`config.mk`:
```
export PLATFORM = asap7
export DESIGN_NAME = pmem_arbiter
export DESIGN_NICKNAME = d
export VERILOG_FILES = /design/src/rtl/pmem_arb_pkg.sv /design/src/rtl/cacheline_adaptor.sv /design/src/rtl/pmem_arbiter.sv
export SDC_FILE = /design/constraint.sdc
export NUM_CORES = 1
export LEC_CHECK = 0
export BUFFER_PORTS_ARGS = -buffer_cell BUFx4_ASAP7_75t_R
export CAP_MARGIN = 10
export CORE_AREA = 1.2 1.2 33.3 33.5
export CORNER = BC
export CTS_BUF_LIST = BUFx8_ASAP7_75t_R
export DETAILED_ROUTE_END_ITERATION = 12
export DIE_AREA = 0 0 34.5 34.7
export PLACE_DENSITY = 0.62
export SYNTH_ARGS = -nofsm -noshare
export SYNTH_HDL_FRONTEND = slang
export SYNTH_SLANG_ARGS = --single-unit
export TNS_END_PERCENT = 5
```
`constraint.sdc`:
```
# times in ps, capacitances in fF
create_clock -name clk -period 180 [get_ports clk]
set_input_delay 18 -clock clk [delete_from_list [all_inputs] [get_ports clk]]
set_output_delay 18 -clock clk [all_outputs]
set_load 0.5 [all_outputs]
```
`src/rtl/pmem_arb_pkg.sv`:
```
// Shared types and line/beat geometry for the pmem arbiter.
// Used by cacheline_adaptor and pmem_arbiter.
package pmem_arb_pkg;

    localparam int LINE_W = 256;
    localparam int BEAT_W = 64;
    localparam int BEATS  = LINE_W / BEAT_W;
    localparam int CNT_W  = $clog2(BEATS);
    localparam int OFF_W  = $clog2(LINE_W / 8);

    typedef enum logic [1:0] {
        IDLE,
        RD_BURST,
        WR_BURST,
        DONE
    } arb_state_t;

    typedef enum logic {
        CL_I,
        CL_D
    } client_t;

endpackage

```
`src/rtl/cacheline_adaptor.sv`:
```
// Line buffer, beat counter and beat mux/demux between a cache line
// and the 64-bit burst port. load fills the buffer, start marks a burst.
module cacheline_adaptor
    import pmem_arb_pkg::*;
(
    input  logic              clk,
    input  logic              rst,
    input  logic              load,
    input  logic [LINE_W-1:0] load_line,
    input  logic              start,
    input  logic              rd_mode,
    input  logic              pmem_resp,
    input  logic [BEAT_W-1:0] pmem_rdata,
    output logic [BEAT_W-1:0] pmem_wdata,
    output logic [LINE_W-1:0] line,
    output logic              done
);

    logic [CNT_W-1:0] cnt;
    logic             beat;

    // Strobes outside a burst never reach the counter or buffer.
    assign beat = start & pmem_resp;
    assign done = beat & (cnt == CNT_W'(BEATS - 1));

    assign pmem_wdata = line[cnt*BEAT_W +: BEAT_W];

    always_ff @(posedge clk) begin
        if (rst) begin
            cnt  <= '0;
            line <= '0;
        end else begin
            if (load) begin
                line <= load_line;
            end else if (beat && rd_mode) begin
                line[cnt*BEAT_W +: BEAT_W] <= pmem_rdata;
            end
            if (beat) begin
                cnt <= cnt + 1'b1;
            end
        end
    end

endmodule

```
`src/rtl/pmem_arbiter.sv`:
```
// Arbitrates icache/dcache line requests onto one burst memory port.
// Define PMEM_ARB_RR_EN for round-robin; default is dcache-first.
module pmem_arbiter
    import pmem_arb_pkg::*;
#(
    parameter int ADDR_W = 32
) (
    input  logic              clk,
    input  logic              rst,
    input  logic              i_read,
    input  logic [ADDR_W-1:0] i_addr,
    output logic [LINE_W-1:0] i_rdata,
    output logic              i_resp,
    input  logic              d_read,
    input  logic              d_write,
    input  logic [ADDR_W-1:0] d_addr,
    input  logic [LINE_W-1:0] d_wdata,
    output logic [LINE_W-1:0] d_rdata,
    output logic              d_resp,
    output logic              pmem_read,
    output logic              pmem_write,
    output logic [ADDR_W-1:0] pmem_address,
    output logic [BEAT_W-1:0] pmem_wdata,
    input  logic [BEAT_W-1:0] pmem_rdata,
    input  logic              pmem_resp
);

    arb_state_t        state;
    client_t           client;
    client_t           gnt;
    logic              d_req;
    logic              any_req;
    logic              load;
    logic              done;
    logic [ADDR_W-1:0] gnt_addr;
    logic [LINE_W-1:0] line;

`ifdef PMEM_ARB_RR_EN
    client_t last_grant;

    always_comb begin
        d_req = d_read | d_write;
        if (d_req && i_read) begin
            gnt = (last_grant == CL_I) ? CL_D : CL_I;
        end else begin
            gnt = d_req ? CL_D : CL_I;
        end
    end

    always_ff @(posedge clk) begin
        if (rst) begin
            last_grant <= CL_I;
        end else if (state == IDLE && any_req) begin
            last_grant <= gnt;
        end
    end
`else
    always_comb begin
        d_req = d_read | d_write;
        gnt   = d_req ? CL_D : CL_I;
    end
`endif

    assign any_req  = d_req | i_read;
    assign gnt_addr = (gnt == CL_D) ? d_addr : i_addr;
    assign load     = (state == IDLE) & any_req
                    & (gnt == CL_D) & d_write;

    always_ff @(posedge clk) begin
        if (rst) begin
            state        <= IDLE;
            client       <= CL_I;
            pmem_read    <= 1'b0;
            pmem_write   <= 1'b0;
            pmem_address <= '0;
            i_resp       <= 1'b0;
            d_resp       <= 1'b0;
        end else begin
            i_resp <= 1'b0;
            d_resp <= 1'b0;
            unique case (state)
                IDLE: begin
                    if (any_req) begin
                        client       <= gnt;
                        pmem_address <= {gnt_addr[ADDR_W-1:OFF_W],
                                         OFF_W'(0)};
                        // A write-back wins over a read on the same client.
                        if (gnt == CL_D && d_write) begin
                            pmem_write <= 1'b1;
                            state      <= WR_BURST;
                        end else begin
                            pmem_read <= 1'b1;
                            state     <= RD_BURST;
                        end
                    end
                end
                RD_BURST, WR_BURST: begin
                    if (done) begin
                        pmem_read    <= 1'b0;
                        pmem_write   <= 1'b0;
                        pmem_address <= '0;
                        i_resp       <= (client == CL_I);
                        d_resp       <= (client == CL_D);
                        state        <= DONE;
                    end
                end
                DONE: begin
                    state <= IDLE;
                end
            endcase
        end
    end

    cacheline_adaptor u_adapt (
        .clk        (clk),
        .rst        (rst),
        .load       (load),
        .load_line  (d_wdata),
        .start      (pmem_read | pmem_write),
        .rd_mode    (pmem_read),
        .pmem_resp  (pmem_resp),
        .pmem_rdata (pmem_rdata),
        .pmem_wdata (pmem_wdata),
        .line       (line),
        .done       (done)
    );

    assign i_rdata = line;
    assign d_rdata = line;

    illegal_rw: assert property (
        @(posedge clk) disable iff (rst) !(d_read && d_write)
    );

endmodule
```
==> impl_metrics.json, run 1 <==
{
  "cts-root-buf": "BUFx8",
  "drv_cap": 0,
  "numCtsBuffers": 39,
  "report.final.hold_viol_count": 0,
  "tritoncts": "built",
  "synth_ff_type": "DFFHQNx1",
  "critical_path_class": "reg -> out",
  "pwr-share-comb_pct": 43.8,
  "grt_overflow": 0,
  "grt_max_degree": 54,
  "synthesis.area_um2": 293.4,
  "synth_xor_area_share_pct": 0.1093,
  "worst_path_most_repeated_cell": "BUFx12f",
  "design_area_um2": 467.7,
  "synth_comb_area_leader": "compound AO/OA/AOI/OAI gates",
  "synth-async-reset-ratio_pct": 0,
  "switching_share_pct": 30.61,
  "crit_fanout": 10,
  "vdd_drop_max_v": 0.008395,
  "max_freq_mhz": 3669,
  "path_cells": "BUFx12f > BUFx12f > BUFx6f > NAND2x1 > OA211x2 > AO21x1 > BUFx4",
  "clkTransAtPathRegs_ps": 13,
  "initial_core_util_pct": 28.51,
  "cpPeakStageDelay_ps": 51,
  "hpwl_um": 10940,
  "yosys.area_share.simple_pct": 15.81,
  "gp_congestion": 0.6042,
  "final.period_utilization_pct": 151.4,
  "core_region_area_mm2": 0.001029,
  "io_buffers": 986,
  "io_pins": 1002,
  "cpMaxStageDelayCell": "DFFHQNx3",
  "status": "finished with violations",
  "p_switching_mw": 2.896,
  "intPower_mw": 6.564,
  "netlist-cell-type-count": 26,
  "area_growth_pct": 59.44,
  "maxSlewHeadroom_pct": 59.74,
  "cp-end-kind": "output port",
  "drive_gt1_share_pct": 60.63,
  "ys_ff_latch": 292,
  "placed_area_um2": 384.6,
  "synth_adder_area_share_pct": 0,
  "rsz0062_at_grt": "yes",
  "clock_latency_ps": 67,
  "grt_use_total_pct": 13.69,
  "rows": 119,
  "fp.dieArea_mm2": 0.001197,
  "critPathRequiredTime_ps": 162,
  "ant_nets": 0,
  "die_h_um": 34.70,
  "violations": "negative setup slack",
  "synth-compound-area-share_pct": 33.66,
  "drc": 0,
  "avgRoutedWirePerCell_um": 3.263,
  "dr_total_vias": 34666,
  "cp-start-kind": "flop",
  "p_clk_share_pct": 24.7,
  "drv_slew": 0,
  "setup_violations": 351,
  "yosysWarnings": 1,
  "wirelength_um": 14680,
  "numClockSinks": 292,
  "diodes": 0,
  "p_leak_nw": 293.9,
  "tightest_slew_ps": 128.8,
  "finalWorstSetupSlack_ps": -92.54,
  "hold_class": "in -> reg",
  "grt_pass1_vias": 30509,
  "tns_ps": -15264,
  "first_pass_iters": 5,
  "clockBufferDepth": 3,
  "ys_seq_area_share_pct": 29.02,
  "finalClockSkew_ps": 3.527,
  "cp_data_arrival_time_ps": 255,
  "cellPowerDensity_mw_per_mm2": 20220,
  "nets": 4564,
  "power_frac_seq_pct": 31.5,
  "syn_inst": 2597,
  "htree_levels": 2,
  "syn_avg_cell_area_um2": 0.1130,
  "grt_pass1_wl_um": 19790,
  "die_width_um": 34.50,
  "period_needed_ps": 272.5,
  "drt_iter0_drc": 969,
  "routed_via_density": 7.705
}
layout by cell type (no fill, tap or decap), types with 2 or more instances in the layout:
cell and n:
BUFx4 959, BUFx2 874, INVx1 484, OA211x2 323
DFFHQNx1 287, AO21x1 180, AND4x1 156, AO221x1 128
OR5x1 128, AOI211x1 128, BUFx6f 104, NOR2x1 90
BUFx3 85, NAND2x1 61, BUFx8 52, OA21x2 35
BUFx4f 33, BUFx12f 29, INVx2 11, INVx3 7
NAND2x2 5, TIELOx1 5, NOR2x2 4, AO21x2 4
AND2x2 3, AND3x1 3, OR2x2 3, DFFHQNx2 3
XNOR2x2 2, OR3x2 2, AND4x2 2, AOI21x1 2
DFFHQNx3 2
sequential cells by signal (all words and copies together), names as in the netlist:
signal	cells
client	1
d_resp	1
i_resp	1
pmem_address	27
pmem_read	1
pmem_write	1
state	2
u_adapt.cnt	2
u_adapt.line	256
per-stage QoR:
step                cells  utilization (%)  setup WS (ps)  power (mW)  hold WS (ps)
floorplan            2601                -        -0.5049       4.979         23.95
global placement     3530            37.38         -30.72       6.537         41.96
detailed placement   3530            37.38         -30.78       6.538         42.20
CTS                  4339            44.13         -98.80       9.308        -8.389
global route         4499            45.46         -105.4       9.688       0.01527
finish               4499            45.46         -92.54       9.460         2.305
cell type report:
class	count	area, µm²
timing repair buffer	2084	195.6
tap	298	8.690
inverter	488	21.74
multi-input combinational	1264	146.3
sequential	292	85.25
tie	5	0.2187
fill	5080	561.1
clock inverter	16	0.7873
clock buffer	52	9.098
kinds of logic (layout without fill, tap and decap cells):
group | count (synthesis) | in the layout
flops | 292 | 292
compound gates | 801 | 801
other cells | 1 | 5
xor+xnor | 2 | 2
buf+inv | 1040 | 2640
simple gates | 461 | 461
worst max-delay path: cells and delay by family, from the launching register on:
| kind | cells | cell delay, ps |
|---|---|---|
| buffers and inverters | 4 | 72 |
| flip-flops | 1 | 51 |
| AO/OA/AOI/OAI | 2 | 44 |
| AND/OR/NAND/NOR | 1 | 7 |
repair_timing:
action / in CTS / in global routing
setup buffers: 8 / 6
cloned: 9 / 6
pin swaps: 31 / 45
hold endpoints to repair: 286 / 164
hold buffers: 724 / 150
endpoints found under the setup margin: 372 / 363
resized for setup: 129 / 53
final timing paths:
check | startpoint | to | slack (ps) | depth (start not counted)
max | u_adapt.cnt[0] | pmem_wdata[48] | -93 | 7
min | pmem_rdata[20] | u_adapt.line[148] | 2 | 5
max reg2reg | u_adapt.cnt[0] | u_adapt.line[107] | -75 | 10
min reg2reg | client | i_resp | 41 | 1
metal layers:
metal	wire length (µm)	vias up	track usage [%]	share of wire [%]
M1	-	12142	-	-
M3	6616	3714	26.21	45
M7	0	-	0	0
M2	4834	18047	29.75	33
M6	0	0	0	0
M5	876	4	4.942	6.0
M4	2354	759	6.290	16
power groups by stage:
stage	clock (mW)	sequential [mW]	combinational (mW)
6_report	2.33	2.98	4.15
5_1_grt	2.41	2.99	4.29
4_1_cts	2.32	2.98	4.01
3_5_place_dp	0	3.04	3.50
3_3_place_gp	0	3.04	3.50
2_1_floorplan	0	3.00	1.98
cell usage after synthesis (all sizes together), types with 2 or more instances:
| cell | number | share of area [%] |
|---|---|---|
| AND2 | 4 | 0.12 |
| BUF | 552 | 14 |
| AND3 | 4 | 0.12 |
| AND4 | 158 | 5.5 |
| NOR2 | 94 | 2.8 |
| OR3 | 2 | 0.060 |
| AO221 | 128 | 6.4 |
| OR4 | 2 | 0.070 |
| XNOR2 | 2 | 0.11 |
| DFFHQN | 292 | 29 |
| AO21 | 184 | 5.5 |
| OA211 | 323 | 13 |
| INV | 488 | 7.3 |
| AOI211 | 128 | 7.6 |
| OA21 | 35 | 1.2 |
| NAND2 | 66 | 2.0 |
| OR5 | 128 | 5.1 |
| AOI21 | 2 | 0.080 |
| OR2 | 3 | 0.089 |
Power figures use the tool's default switching activity.
==> inputs of run 2 (changes only) <==
- CORE_AREA: 1.2 1.2 33.3 33.5 -> 2 2 32.3 32.5
- DIE_AREA: 0 0 34.5 34.7 -> 0 0 34.3 34.5
- PLACE_DENSITY: 0.62 -> 0.67
==> impl_metrics.json, run 2 (synthesized netlist as in run 1, its figures left out) <==
{
  "power_mw": 9.368,
  "final_common_cell": "BUFx4",
  "core_region_area_um2": 914.5,
  "utilization_pct": 50.78,
  "grt_use_total_pct": 14.37,
  "cp-end-kind": "output port",
  "fp.dieArea_mm2": 0.001183,
  "tns_ps": -14264,
  "largest_reg_flops": 256,
  "avgRoutedWirePerCell_um": 3.425,
  "wirelength_um": 15270,
  "drive_gt1_share_pct": 60.07,
  "max_freq_mhz": 3708,
  "clock_latency_ps": 67,
  "cpMaxStageDelayCell": "DFFHQNx3",
  "nets": 4541,
  "numCtsBuffers": 39,
  "drv_cap": 0,
  "tritoncts": "built",
  "grt_pass1_wl_um": 20610,
  "io_pins": 1002,
  "period_needed_ps": 269.7,
  "reg2reg_depth": 8,
  "area_growth_pct": 58.30,
  "routed_via_density": 7.756,
  "grt_overflow": 0,
  "diodes": 0,
  "violations": "negative setup slack",
  "die_width_um": 34.30,
  "finalWorstSetupSlack_ps": -89.66,
  "hpwl_um": 11610,
  "numClockSinks": 292,
  "cpPeakStageDelay_ps": 56,
  "largest-register": "u_adapt.line",
  "drc": 0,
  "wl_m3_um": 6727,
  "gp_congestion": 0.6246,
  "tightest_slew_ps": 105.1,
  "cp_data_arrival_time_ps": 252,
  "io_buffers": 986,
  "drt_iter0_drc": 1096,
  "worst_path_most_repeated_cell": "BUFx6f",
  "cts-root-buf": "BUFx8",
  "crit_fanout": 13,
  "grt_max_degree": 43,
  "first_pass_iters": 6,
  "die_h_um": 34.50,
  "p_leak_nw": 291.2,
  "setup_violations": 356,
  "critPathRequiredTime_ps": 162,
  "cp-start-kind": "flop",
  "hold_class": "in -> reg",
  "clkTransAtPathRegs_ps": 12,
  "hold_depth": 5,
  "clockBufferDepth": 3,
  "vdd_drop_max_v": 0.005779,
  "initial_core_util_pct": 32.08,
  "maxSlewHeadroom_pct": 67.17,
  "status": "finished with violations",
  "rows": 112,
  "drv_slew": 0,
  "final.period_utilization_pct": 149.8,
  "cellPowerDensity_mw_per_mm2": 20170,
  "grt_pass1_vias": 30090,
  "finalClockSkew_ps": 4.096,
  "mostFrequentLayoutCells": "964 x BUFx4, 839 x BUFx2, 495 x INVx1",
  "critical_path_class": "reg -> out",
  "ant_nets": 0,
  "htree_levels": 2,
  "m4_length_um": 2720,
  "path_cells": "INVx5 > BUFx6f > BUFx12f > BUFx6f > OA211x2 > AO21x1 > BUFx4",
  "report.final.hold_viol_count": 0,
  "dr_total_vias": 34578,
  "reg_top3": "u_adapt.line (256), pmem_address (27)",
  "wl_m2_um": 4754,
  "rsz0062_at_grt": "yes"
}
==> run 2: through the flow <==
stage	area [µm²]	hold slack [ps]	setup slack, ps	std cells
floorplan	293.6	23.95	-0.5049	2601
global placement	386.5	40.82	-29.36	3525
detailed placement	386.5	41.10	-26.40	3525
CTS	453.6	-6.718	-92.98	4332
global route	464.4	0.02041	-98.66	4458
finish	464.4	2.695	-89.66	4458
==> run 2: worst max-delay path, delay by kind of cell, from the launching register on <==
family	cells	cell delay [ps]
buffers and inverters	5	75
flip-flops	1	56
AO/OA/AOI/OAI	2	44
==> run 2: per-layer routing <==
metal | part of all wire, % | vias to the layer above | GRT usage [%]
M7 | 0 | - | 0
M3 | 44 | 3855 | 27.18
M4 | 18 | 823 | 8.201
M6 | 0.039 | 0 | 0
M2 | 31 | 17793 | 29.83
M5 | 6.9 | 12 | 5.400
M1 | - | 12095 | -
==> run 2: power by group <==
group / internal, mW / switching (mW)
clock network: 1.21 / 1.02
registers: 2.80 / 0.185
logic: 2.45 / 1.71
total: 6.45 / 2.92
==> run 2: final timing paths <==
path,from,to,slack [ps]
hold / removal,pmem_rdata[13],u_adapt.line[77],3
setup / recovery,u_adapt.cnt[1],pmem_wdata[31],-90
setup reg to reg,u_adapt.cnt[0],u_adapt.line[66],-55
hold reg to reg,client,i_resp,43
==> run 2: area by class of cell <==
class,count,area [µm²]
clock buffers,47,8.223
tie cells,5,0.2187
well taps,281,8.194
inverters,488,21.52
clock inverters,20,1.094
multi-input cells,1264,146.3
repair buffers,2061,193.6
flip-flops and latches,292,85.22
fillers,4410,450.1
==> run 2: repair_timing <==
| action | CTS | global route |
|---|---|---|
| hold buffers | 723 | 116 |
| endpoints found under the setup margin | 357 | 367 |
| cloned | 8 | 4 |
| setup buffers | 9 | 6 |
| endpoints found under the hold margin | 286 | 117 |
| resized for setup | 87 | 37 |
| pin swaps | 22 | 28 |
==> inputs of run 3 (changes only) <==
- ABC_AREA: default -> 1
- CORE_AREA: 2 2 32.3 32.5 -> 2 2 32.1 32.3
- DIE_AREA: 0 0 34.3 34.5 -> 0 0 34.1 34.3
- PLACE_DENSITY: 0.67 -> 0.7
==> impl_metrics.json, run 3 <==
{
  "tritoncts": "built",
  "crit_fanout": 12,
  "htree_levels": 2,
  "cp-start-kind": "flop",
  "syn_avg_cell_area_um2": 0.1098,
  "initial_core_util_pct": 34.21,
  "drc": 0,
  "hpwl_um": 10920,
  "synth_common_cells": "512 x AO21x1, 456 x BUFx2, 355 x AOI21x1, 324 x INVx1, 292 x DFFHQNx1",
  "netlist-cell-type-count": 27,
  "violations": "negative setup slack",
  "p_leak_nw": 299.6,
  "io_pins": 1002,
  "wirelength_um": 14320,
  "avgRoutedWirePerCell_um": 3.156,
  "grt_use_total_pct": 13.85,
  "hold_class": "in -> reg",
  "synth.most_common_cell": "AO21x1",
  "synth-async-reset-ratio_pct": 0,
  "period_needed_ps": 270.8,
  "cts-root-buf": "BUFx8",
  "design_area_um2": 468.4,
  "final_common_cell": "BUFx4",
  "drt_iter0_drc": 522,
  "dr_total_vias": 34153,
  "setup_violations": 321,
  "drive_gt1_share_pct": 49.21,
  "cpPeakStageDelay_ps": 47,
  "die_h_um": 34.30,
  "finalClockSkew_ps": 5.059,
  "power_mw": 16.23,
  "status": "finished with violations",
  "clockBufferDepth": 3,
  "synth_ff_type": "DFFHQNx1",
  "synthesis.area_um2": 307.8,
  "gp_congestion": 0.6331,
  "synthTopCellsByArea": "DFFHQNx1 28%, AO21x1 15%, AOI21x1 13%",
  "die_width_um": 34.10,
  "max_freq_mhz": 3693,
  "critical_path_class": "reg -> out",
  "reg_top3": "u_adapt.line (256), pmem_address (27)",
  "synth_top_area_share_pct": 27.66,
  "r2r_start": "u_adapt.cnt[0]",
  "drv_cap": 0,
  "critPathRequiredTime_ps": 162,
  "maxSlewHeadroom_pct": 63.40,
  "numCtsBuffers": 39,
  "core_region_area_um2": 899.8,
  "finalWorstSetupSlack_ps": -90.76,
  "nets": 4621,
  "clkTransAtPathRegs_ps": 11,
  "first_pass_iters": 4,
  "tightest_slew_ps": 117.1,
  "io_buffers": 986,
  "rsz0062_at_grt": "yes",
  "cellPowerDensity_mw_per_mm2": 34640,
  "grt_overflow": 0,
  "ys_seq_area_share_pct": 27.66,
  "grt_max_degree": 45,
  "placed_area_um2": 401.7,
  "numClockSinks": 292,
  "largest_reg_flops": 256,
  "cp_data_arrival_time_ps": 253,
  "vdd_drop_max_v": 0.009147,
  "cp-end-kind": "output port",
  "clock_latency_ps": 66,
  "ant_nets": 0,
  "syn_inst": 2804,
  "drv_slew": 0,
  "rows": 111,
  "yosysTopAreaCell": "DFFHQNx1",
  "diodes": 0,
  "hp-start": "d_wdata[144]",
  "crit_path_start": "u_adapt.cnt[0]",
  "largest-register": "u_adapt.line",
  "ys_ff_latch": 292,
  "fp.dieArea_mm2": 0.001170,
  "yosysWarnings": 1,
  "cpMaxStageDelayCell": "DFFHQNx2",
  "mostFrequentLayoutCells": "937 x BUFx4, 678 x BUFx2, 512 x AO21x1",
  "final.period_utilization_pct": 150.4,
  "grt_pass1_wl_um": 19910,
  "area_growth_pct": 52.16,
  "path_cells": "INVx3 > NOR2x2 > BUFx6f > BUFx12f > AO22x2 > AOI21x1 > OAI21x1 > BUFx4f",
  "routed_via_density": 7.528,
  "report.final.hold_viol_count": 0,
  "grt_pass1_vias": 30406
}
[run 3: cell types whose count changed after synthesis, moves of 160 or more]
cell,previous run,this run
AO21x1,184,512
OR4x1,2,257
OA211x2,323,1
AOI21x1,2,355
NOR2x1,94,285
INVx1,484,324
[run 3: cell type report]
type	count	area [µm²]
clock buffers	45	7.873
clock inverters	24	1.254
fillers	4321	431.4
inverters	326	14.70
multi-input cells	1658	168.2
flip-flops and latches	292	85.23
well taps	278	8.106
tie cells	5	0.2187
repair buffers	1909	182.8
[run 3: through the flow]
stage / worst slack (ps) / std cells / TNS (ps) / hold slack (ps) / util (%)
6_report: -90.76 / 4537 / -10031 / 5.359 / 52.05
3_3_place_gp: -25.18 / 3765 / -4623 / 38.99 / 44.64
3_5_place_dp: -28.59 / 3765 / -5143 / 37.24 / 44.64
2_1_floorplan: -5.124 / 2808 / -521.1 / 34.00 / -
5_1_grt: -101.9 / 4537 / -12853 / 2.454 / 52.05
4_1_cts: -95.25 / 4523 / -10600 / 0.0009992 / 51.73
[run 3: kinds of logic after synthesis]
| logic type | after synthesis | share of synthesized area [%] |
|---|---|---|
| buffers and inverters | 853 | 18.06 |
| xor gates and xnor gates | 2 | 0.1042 |
| other | 1 | 0.01421 |
| DFF | 292 | 27.66 |
| AOI/OAI and AO/OA | 1054 | 35.35 |
| and+or+nand+nor | 602 | 18.81 |
[run 3: layer usage]
metal / share of wire (%) / global-route usage (%) / routed length (µm) / vias to the layer above
M1: - / - / - / 12073
M2: 32 / 30.02 / 4636 / 17917
M3: 44 / 26.21 / 6343 / 3438
M4: 17 / 6.798 / 2458 / 713
M5: 6.1 / 5.006 / 871 / 10
M6: 0.056 / 0 / 8 / 2
M7: 0.014 / 0 / 2 / -
[run 3: path summary, 6_finish.rpt]
path | depth (start not counted) | end | slack [ps]
worst max-delay path | 8 | pmem_wdata[26] | -91
worst min-delay path | 5 | u_adapt.line[144] | 5
worst max register to register | 10 | u_adapt.line[149] | -41
worst min register to register | 1 | i_resp | 39
[run 3: power by group]
group / internal (mW) / switching [mW]
Clock: 1.16 / 1.01
Combinational: 5.19 / 4.75
Sequential: 3.61 / 0.504
Total: 9.96 / 6.27
[run 3: critical path: cells and delay by family (launching register included)]
family | cells | cell delay [ps]
AOI/OAI and AO/OA | 3 | 45
buffers and inverters | 4 | 65
and+or+nand+nor | 1 | 15
DFF | 1 | 47
[run 3: repair_timing]
item | 4_1_cts | 5_1_grt
hold endpoints to repair | 288 | 1
setup buffers | 8 | 9
gates resized for setup | 140 | 58
hold buffers | 676 | 1
setup endpoints to repair | 367 | 356
pin swaps | 29 | 40
gates cloned | 5 | 4
